### src/rtl/simple_length_header_inserter_pkg.sv
// Shared constants and types for the length-header inserter.
//   COUNT_BYTES    width of the length header in bytes
//   MAX_PKT_LEN    largest length a single header can carry
//   len_tx_state_t output framing FSM states
package simple_length_pkg;
  localparam int COUNT_BYTES = 1;
  localparam int MAX_PKT_LEN = 255;

  typedef enum logic {SM_HEADER, SM_DATA} len_tx_state_t;
endpackage

### src/rtl/simple_length_header_inserter_if.sv
// AXI-Stream style handshake bundle (no tkeep/tuser).
//   master: drives tvalid/tlast/tdata, receives tready
//   slave : receives tvalid/tlast/tdata, drives tready
interface simple_length_header_inserter_if #(parameter int DATA_W = 8);
  logic              tvalid;
  logic              tready;
  logic              tlast;
  logic [DATA_W-1:0] tdata;

  modport master (output tvalid, tlast, tdata, input tready);
  modport slave  (input tvalid, tlast, tdata, output tready);
endinterface

### src/rtl/simple_length_header_inserter_fifo.sv
// Synchronous show-ahead FIFO: rdata always shows the head entry.
//   clk, sresetn  clock, synchronous active-low reset (empties the FIFO)
//   push, wdata   write port; caller must not push when full
//   pop           consume head; caller must not pop when empty
//   rdata         head entry, valid while !empty
//   full, afull   occupancy == DEPTH, occupancy >= DEPTH-1
//   empty         occupancy == 0
module simple_axis_fifo #(
  parameter int WIDTH = 8,
  parameter int DEPTH = 4
) (
  input  logic             clk,
  input  logic             sresetn,
  input  logic             push,
  input  logic [WIDTH-1:0] wdata,
  input  logic             pop,
  output logic [WIDTH-1:0] rdata,
  output logic             full,
  output logic             afull,
  output logic             empty
);
  localparam int AW = (DEPTH > 1) ? $clog2(DEPTH) : 1;
  localparam int AF = DEPTH - 1;
  localparam logic [AW:0] FULL_CNT  = DEPTH[AW:0];
  localparam logic [AW:0] AFULL_CNT = AF[AW:0];

  logic [WIDTH-1:0] mem_q [DEPTH];
  logic [AW-1:0]    wr_ptr_q, wr_ptr_d, rd_ptr_q, rd_ptr_d;
  logic [AW:0]      cnt_q, cnt_d;

  // Pointers wrap naturally because DEPTH is a power of two.
  always_comb begin
    wr_ptr_d = wr_ptr_q;
    rd_ptr_d = rd_ptr_q;
    cnt_d    = cnt_q;
    if (push) wr_ptr_d = wr_ptr_q + 1'b1;
    if (pop)  rd_ptr_d = rd_ptr_q + 1'b1;
    case ({push, pop})
      2'b10:   cnt_d = cnt_q + 1'b1;
      2'b01:   cnt_d = cnt_q - 1'b1;
      default: cnt_d = cnt_q;
    endcase
  end

  always_ff @(posedge clk) begin
    if (!sresetn) begin
      wr_ptr_q <= '0;
      rd_ptr_q <= '0;
      cnt_q    <= '0;
    end else begin
      wr_ptr_q <= wr_ptr_d;
      rd_ptr_q <= rd_ptr_d;
      cnt_q    <= cnt_d;
    end
  end

  always_ff @(posedge clk) begin
    if (push) mem_q[wr_ptr_q] <= wdata;
  end

  assign rdata = mem_q[rd_ptr_q];
  assign full  = (cnt_q == FULL_CNT);
  assign afull = (cnt_q >= AFULL_CNT);
  assign empty = (cnt_q == '0);
endmodule

### src/rtl/simple_length_header_inserter.sv
// Store-and-forward framer: each tlast-delimited input packet is re-emitted
// as a one-byte length header followed by its payload. Packets longer than
// MAX_PKT_LEN are cut into MAX_PKT_LEN-beat segments plus a remainder.
//   clk, sresetn  clock, synchronous active-low reset
//   axis_i        input stream (tlast framed)
//   axis_o        output stream: header beat (tlast=0) then N payload beats,
//                 tlast on the last payload beat
module simple_length_header_inserter
  import simple_length_pkg::*;
#(
  parameter int AXIS_BYTES     = 1,
  parameter int BUF_DEPTH      = 256,
  parameter int LEN_FIFO_DEPTH = 4
) (
  input  logic                           clk,
  input  logic                           sresetn,
  simple_length_header_inserter_if.slave  axis_i,
  simple_length_header_inserter_if.master axis_o
);
  localparam int DW    = AXIS_BYTES * 8;
  localparam int LEN_W = COUNT_BYTES * 8;
  localparam logic [LEN_W-1:0] MAX_LEN = LEN_W'(MAX_PKT_LEN);

  logic             rdy_q;
  logic [LEN_W-1:0] in_cnt_q, in_cnt_d, cnt_inc;
  logic             len_push_q, len_push_d;
  logic [LEN_W-1:0] len_val_q, len_val_d;
  len_tx_state_t    state_q, state_d;
  logic [LEN_W-1:0] out_cnt_q, out_cnt_d;

  logic             in_acc;
  logic             buf_full, buf_empty, buf_pop, buf_afull_unused;
  logic [DW-1:0]    buf_head;
  logic             len_full, len_afull, len_empty, len_pop;
  logic [LEN_W-1:0] len_head;
  logic             o_vld, o_last;
  logic [DW-1:0]    o_data;

  // The length push lands one cycle late, so a pending push must count
  // against the length FIFO space; rdy_q holds tready low for the first
  // cycle out of reset.
  assign axis_i.tready = rdy_q && !buf_full && !len_full && !(len_push_q && len_afull);
  assign in_acc        = axis_i.tvalid && axis_i.tready;

  always_comb begin
    in_cnt_d   = in_cnt_q;
    len_push_d = 1'b0;
    len_val_d  = len_val_q;
    cnt_inc    = in_cnt_q + 1'b1;
    if (in_acc) begin
      if (axis_i.tlast || cnt_inc == MAX_LEN) begin
        len_push_d = 1'b1;
        len_val_d  = cnt_inc;
        in_cnt_d   = '0;
      end else begin
        in_cnt_d = cnt_inc;
      end
    end
  end

  always_comb begin
    state_d   = state_q;
    out_cnt_d = out_cnt_q;
    len_pop   = 1'b0;
    buf_pop   = 1'b0;
    o_vld     = 1'b0;
    o_last    = 1'b0;
    o_data    = '0;
    case (state_q)
      SM_HEADER: begin
        o_vld = !len_empty;
        if (o_vld) o_data = DW'(len_head);
        if (o_vld && axis_o.tready) begin
          len_pop   = 1'b1;
          out_cnt_d = len_head;
          state_d   = SM_DATA;
        end
      end
      SM_DATA: begin
        // out_cnt guarantees only committed beats are read from the buffer.
        o_vld  = !buf_empty;
        o_last = o_vld && (out_cnt_q == LEN_W'(1));
        if (o_vld) o_data = buf_head;
        if (o_vld && axis_o.tready) begin
          buf_pop   = 1'b1;
          out_cnt_d = out_cnt_q - 1'b1;
          if (out_cnt_q == LEN_W'(1)) state_d = SM_HEADER;
        end
      end
      default: state_d = SM_HEADER;
    endcase
  end

  assign axis_o.tvalid = o_vld;
  assign axis_o.tlast  = o_last;
  assign axis_o.tdata  = o_data;

  always_ff @(posedge clk) begin
    if (!sresetn) begin
      rdy_q      <= 1'b0;
      in_cnt_q   <= '0;
      len_push_q <= 1'b0;
      len_val_q  <= '0;
      state_q    <= SM_HEADER;
      out_cnt_q  <= '0;
    end else begin
      rdy_q      <= 1'b1;
      in_cnt_q   <= in_cnt_d;
      len_push_q <= len_push_d;
      len_val_q  <= len_val_d;
      state_q    <= state_d;
      out_cnt_q  <= out_cnt_d;
    end
  end

  simple_axis_fifo #(.WIDTH(DW), .DEPTH(BUF_DEPTH)) u_buf (
    .clk     (clk),
    .sresetn (sresetn),
    .push    (in_acc),
    .wdata   (axis_i.tdata),
    .pop     (buf_pop),
    .rdata   (buf_head),
    .full    (buf_full),
    .afull   (buf_afull_unused),
    .empty   (buf_empty)
  );

  simple_axis_fifo #(.WIDTH(LEN_W), .DEPTH(LEN_FIFO_DEPTH)) u_len (
    .clk     (clk),
    .sresetn (sresetn),
    .push    (len_push_q),
    .wdata   (len_val_q),
    .pop     (len_pop),
    .rdata   (len_head),
    .full    (len_full),
    .afull   (len_afull),
    .empty   (len_empty)
  );
endmodule
### src/flat_wrapper.sv
// flat-port wrapper written by rule: the top's interface ports become plain ports
module simple_length_header_inserter_flat import simple_length_pkg::*;
#(
  parameter int AXIS_BYTES     = 1,
  parameter int BUF_DEPTH      = 256,
  parameter int LEN_FIFO_DEPTH = 4
)
  (clk, sresetn, axis_i_tvalid, axis_i_tlast, axis_i_tdata, axis_i_tready, axis_o_tvalid, axis_o_tlast, axis_o_tdata, axis_o_tready);
  simple_length_header_inserter_if axis_i_i ();
  simple_length_header_inserter_if axis_o_i ();
  input  logic clk;
  input  logic sresetn;
  input wire logic [$bits(axis_i_i.tvalid)-1:0] axis_i_tvalid;
  input wire logic [$bits(axis_i_i.tlast)-1:0] axis_i_tlast;
  input wire logic [$bits(axis_i_i.tdata)-1:0] axis_i_tdata;
  output wire logic [$bits(axis_i_i.tready)-1:0] axis_i_tready;
  output wire logic [$bits(axis_o_i.tvalid)-1:0] axis_o_tvalid;
  output wire logic [$bits(axis_o_i.tlast)-1:0] axis_o_tlast;
  output wire logic [$bits(axis_o_i.tdata)-1:0] axis_o_tdata;
  input wire logic [$bits(axis_o_i.tready)-1:0] axis_o_tready;
  assign axis_i_i.tvalid = axis_i_tvalid;
  assign axis_i_i.tlast = axis_i_tlast;
  assign axis_i_i.tdata = axis_i_tdata;
  assign axis_i_tready = axis_i_i.tready;
  assign axis_o_tvalid = axis_o_i.tvalid;
  assign axis_o_tlast = axis_o_i.tlast;
  assign axis_o_tdata = axis_o_i.tdata;
  assign axis_o_i.tready = axis_o_tready;
  simple_length_header_inserter #(.AXIS_BYTES(AXIS_BYTES), .BUF_DEPTH(BUF_DEPTH), .LEN_FIFO_DEPTH(LEN_FIFO_DEPTH)) u_core (.clk(clk), .sresetn(sresetn), .axis_i(axis_i_i), .axis_o(axis_o_i));
endmodule
### config.mk
export PLATFORM = ihp-sg13g2
export DESIGN_NAME = simple_length_header_inserter_flat
export DESIGN_NICKNAME = d
export VERILOG_FILES = /design/src/rtl/simple_length_header_inserter_pkg.sv /design/src/rtl/simple_length_header_inserter_if.sv /design/src/rtl/simple_length_header_inserter_fifo.sv /design/src/rtl/simple_length_header_inserter.sv /design/src/flat_wrapper.sv
export SDC_FILE = /design/constraint.sdc
export NUM_CORES = 2
export LEC_CHECK = 0
export ABC_AREA = 1
export BUFFER_PORTS_ARGS = -buffer_cell sg13g2_buf_1
export CORE_MARGIN = 17
export CORE_UTILIZATION = 40
export DETAILED_ROUTE_END_ITERATION = 10
export GPL_ROUTABILITY_DRIVEN = 0
export PLACE_DENSITY = 0.67
export SETUP_SLACK_MARGIN = 0.05
export SYNTH_ARGS = -nofsm -noshare
export SYNTH_HDL_FRONTEND = slang
export SYNTH_HIERARCHICAL = 1
export SYNTH_SLANG_ARGS = --single-unit
### constraint.sdc
create_clock -name clk -period 1.97 [get_ports clk]
set_input_delay 0.2955 -clock clk [delete_from_list [all_inputs] [get_ports clk]]
set_output_delay 0.2955 -clock clk [all_outputs]
set_load 0.05 [all_outputs]
==> flow_summary.toml <==
[run]
maxCapViolations = 0

[worst_setup_path]
crit_chain = "inv_4 > buf_8 > buf_8 > buf_8 > buf_2 > buf_1 > nand3b_1 > nand3_1 > nand3_1 > nand3_1 > nand3_1 > nand3_1 > nand3_1 > buf_4 > nand2_2 > inv_2 > o21ai_1 > buf_8"
path_common_cell = "nand3_1"
worstPathRequired_ns = 1.67
path_buf_inv = 9
slowest_stage = "dfrbpq_2"
end_kind = "output port"
cp-start-kind = "register"
cpLargestDelayFamily = "simple AND/OR/NAND/NOR gates"
cpPeakStageDelay_ns = 0.22
worstSetupPathType = "register to output port"
path_max_fanout = 8
cp.arrival_ns = 2.80

[outcome]
outcome = "finished, violations left"
violations = "max-fanout violations, negative setup slack"

[place]
port_buffers = 23
dpl.hpwl_microns = 367000
place_ws_ns = -1.10

[clock_tree]
clock_sinks = 2149
root_buffer = "buf_16"
cts_tree = "done"
cts.clk_slew.worst_paths_ns = 0.03
clockBufferDepth = 4
numCtsBuffers = 350
htree_levels = 6
clock_latency_ns = 0.48

[global_routing]
grt.metal4_usage_pct = 0.505
grtUsageTotal_pct = 10.8
grt_pass1_wl_microns = 704000
gr-max-usage-layer = "Metal2"
metal3_usage_pct = 17.8
grt-ovfl-total = 0
antenna_found_initial = 6
metal2_usage_pct = 25.5
grt_pass1_vias = 95000
grt_max_degree = 17

[sta]
clock-skew-final_ns = 0.0132
fmax_ghz = 0.323
relSlewSlack_pct = 78.6
fanout_violations = 1
setup_viol = 10
rsz0062_at_grt = "yes"
hold_viol_final = 0
finalWorstSetupSlack_ns = -1.13
fin_setup_tns_ns = -8.57
worst_slew_pin_slew_ns = 0.536
fin_crit_sh_pct = 157
drv_slew = 0
finalCriticalPeriod_ns = 3.10

[power]
peakVddDrop_mv = 34.1
total_power_mw = 110
leakage_nw = 17100
power.density_mw_per_mm2 = 433

[drt]
route.vias.total = 97000
viasPerCell = 5.75
wirelength_microns = 483000
post-route-drc-count = 0
drt_iter0_drc = 6428
wl_per_cell_microns = 28.7
final_antenna_net_count = 0
drtPass1Iterations = 5

[finish]
finalNetCount = 16800
syn_to_final_growth_pct = 26.1
layout_commonest_cell = "nand2_1"
fillerInstances = 28100
drive_gt1_share_pct = 13.2
final_cell_mix = "nand2_1 (2,806), o21ai_1 (2,310), tiehi (2,149)"
utilization_pct = 50.6

[die]
num_rows = 187
pin_count = 24
dieArea_sq_mm = 0.552
initial_utilization_pct = 40.2
coreArea_sq_mm = 0.501
die_width_microns = 743
die_height_microns = 743
tapCellCount = 0

[min_path]
min_path_type = "primary input to register"

[logic_synthesis]
synth_cells = 12800
yosys_warnings = 6
synth_area_sq_mm = 0.201
avgSynthCellArea_sq_um = 15.7
-- path summary, 6_finish.rpt --
check                                             from                                    to  slack (ns)  cells after the start
hold / removal                         axis_i_tdata[0]  u_core/u_buf/mem_q[207][0]$_DFFE_PP_        0.17                      4
setup / recovery                              register                       axis_o_tdata[2]       -1.13                     18
setup reg to reg    u_core/u_buf/cnt_q[1]$_SDFFE_PN0P_    u_core/u_buf/cnt_q[8]$_SDFFE_PN0P_       -0.01                     21
hold reg to reg   u_core/u_buf/mem_q[147][3]$_DFFE_PP_  u_core/u_buf/mem_q[147][3]$_DFFE_PP_        0.28                      2
-- routing by layer --
layer | vias up | wire, microns
Metal1 | 49500 | -
Metal2 | 44500 | 242000
Metal3 | 2851 | 215000
Metal4 | 47 | 26400
Metal5 | - | 515
-- repair_timing --
| action | CTS | global route |
|---|---|---|
| hold endpoints to repair | 6 | 0 |
| hold buffers | 4 | 0 |
| gates cloned | 0 | 0 |
| setup buffers | 43 | 99 |
| setup endpoints to repair | 644 | 1778 |
| pin swaps | 91 | 115 |
| resized for setup | 237 | 630 |
-- power by group --
group	switching, mW	total [mW]	internal (mW)
logic	4.52	7.01	2.49
registers	0.216	59.9	59.6
clock network	14.2	43.0	28.7
total	18.9	110	90.9
-- registers in the layout (all words and copies together), names as in the netlist, named ones only --
signal / cells
u_core/out_cnt_q: 8
u_core/u_len/mem_q: 32
u_core/u_buf/wr_ptr_q: 8
u_core/u_buf/rd_ptr_q: 8
u_core/in_cnt_q: 8
u_core/len_push_q: 1
u_core/u_buf/mem_q: 2048
u_core/u_len/rd_ptr_q: 2
u_core/rdy_q: 1
u_core/state_q: 1
u_core/u_buf/cnt_q: 9
u_core/u_len/cnt_q: 3
u_core/u_len/wr_ptr_q: 2
u_core/len_val_q: 8
-- through the flow --
stage	area, sq um	cells	hold WS, ns
after global placement	229000	16300	0.274
after floorplan	217000	15000	0.265
after detailed placement	229000	16300	0.277
after global routing	254000	16900	0.0202
after CTS	248000	16800	0.0171
final	254000	16900	0.173
-- tightest hold or removal path, cell delays in order --
cell     delay (ns)
buf_1          0.06
inv_1          0.06
buf_8          0.12
o21ai_1        0.08
-- final cells by class --
class | instances | area [sq um] | area share [%]
flip-flops and latches | 2149 | 105000 | 41.5
multi-input cells | 8774 | 75700 | 29.8
repair buffers | 2831 | 36000 | 14.2
clock buffers | 390 | 17700 | 6.97
tie cells | 2149 | 15600 | 6.15
inverters | 571 | 3290 | 1.30
diodes | 2 | 10.9 | 0.00429
Power figures use the tool's default switching activity.
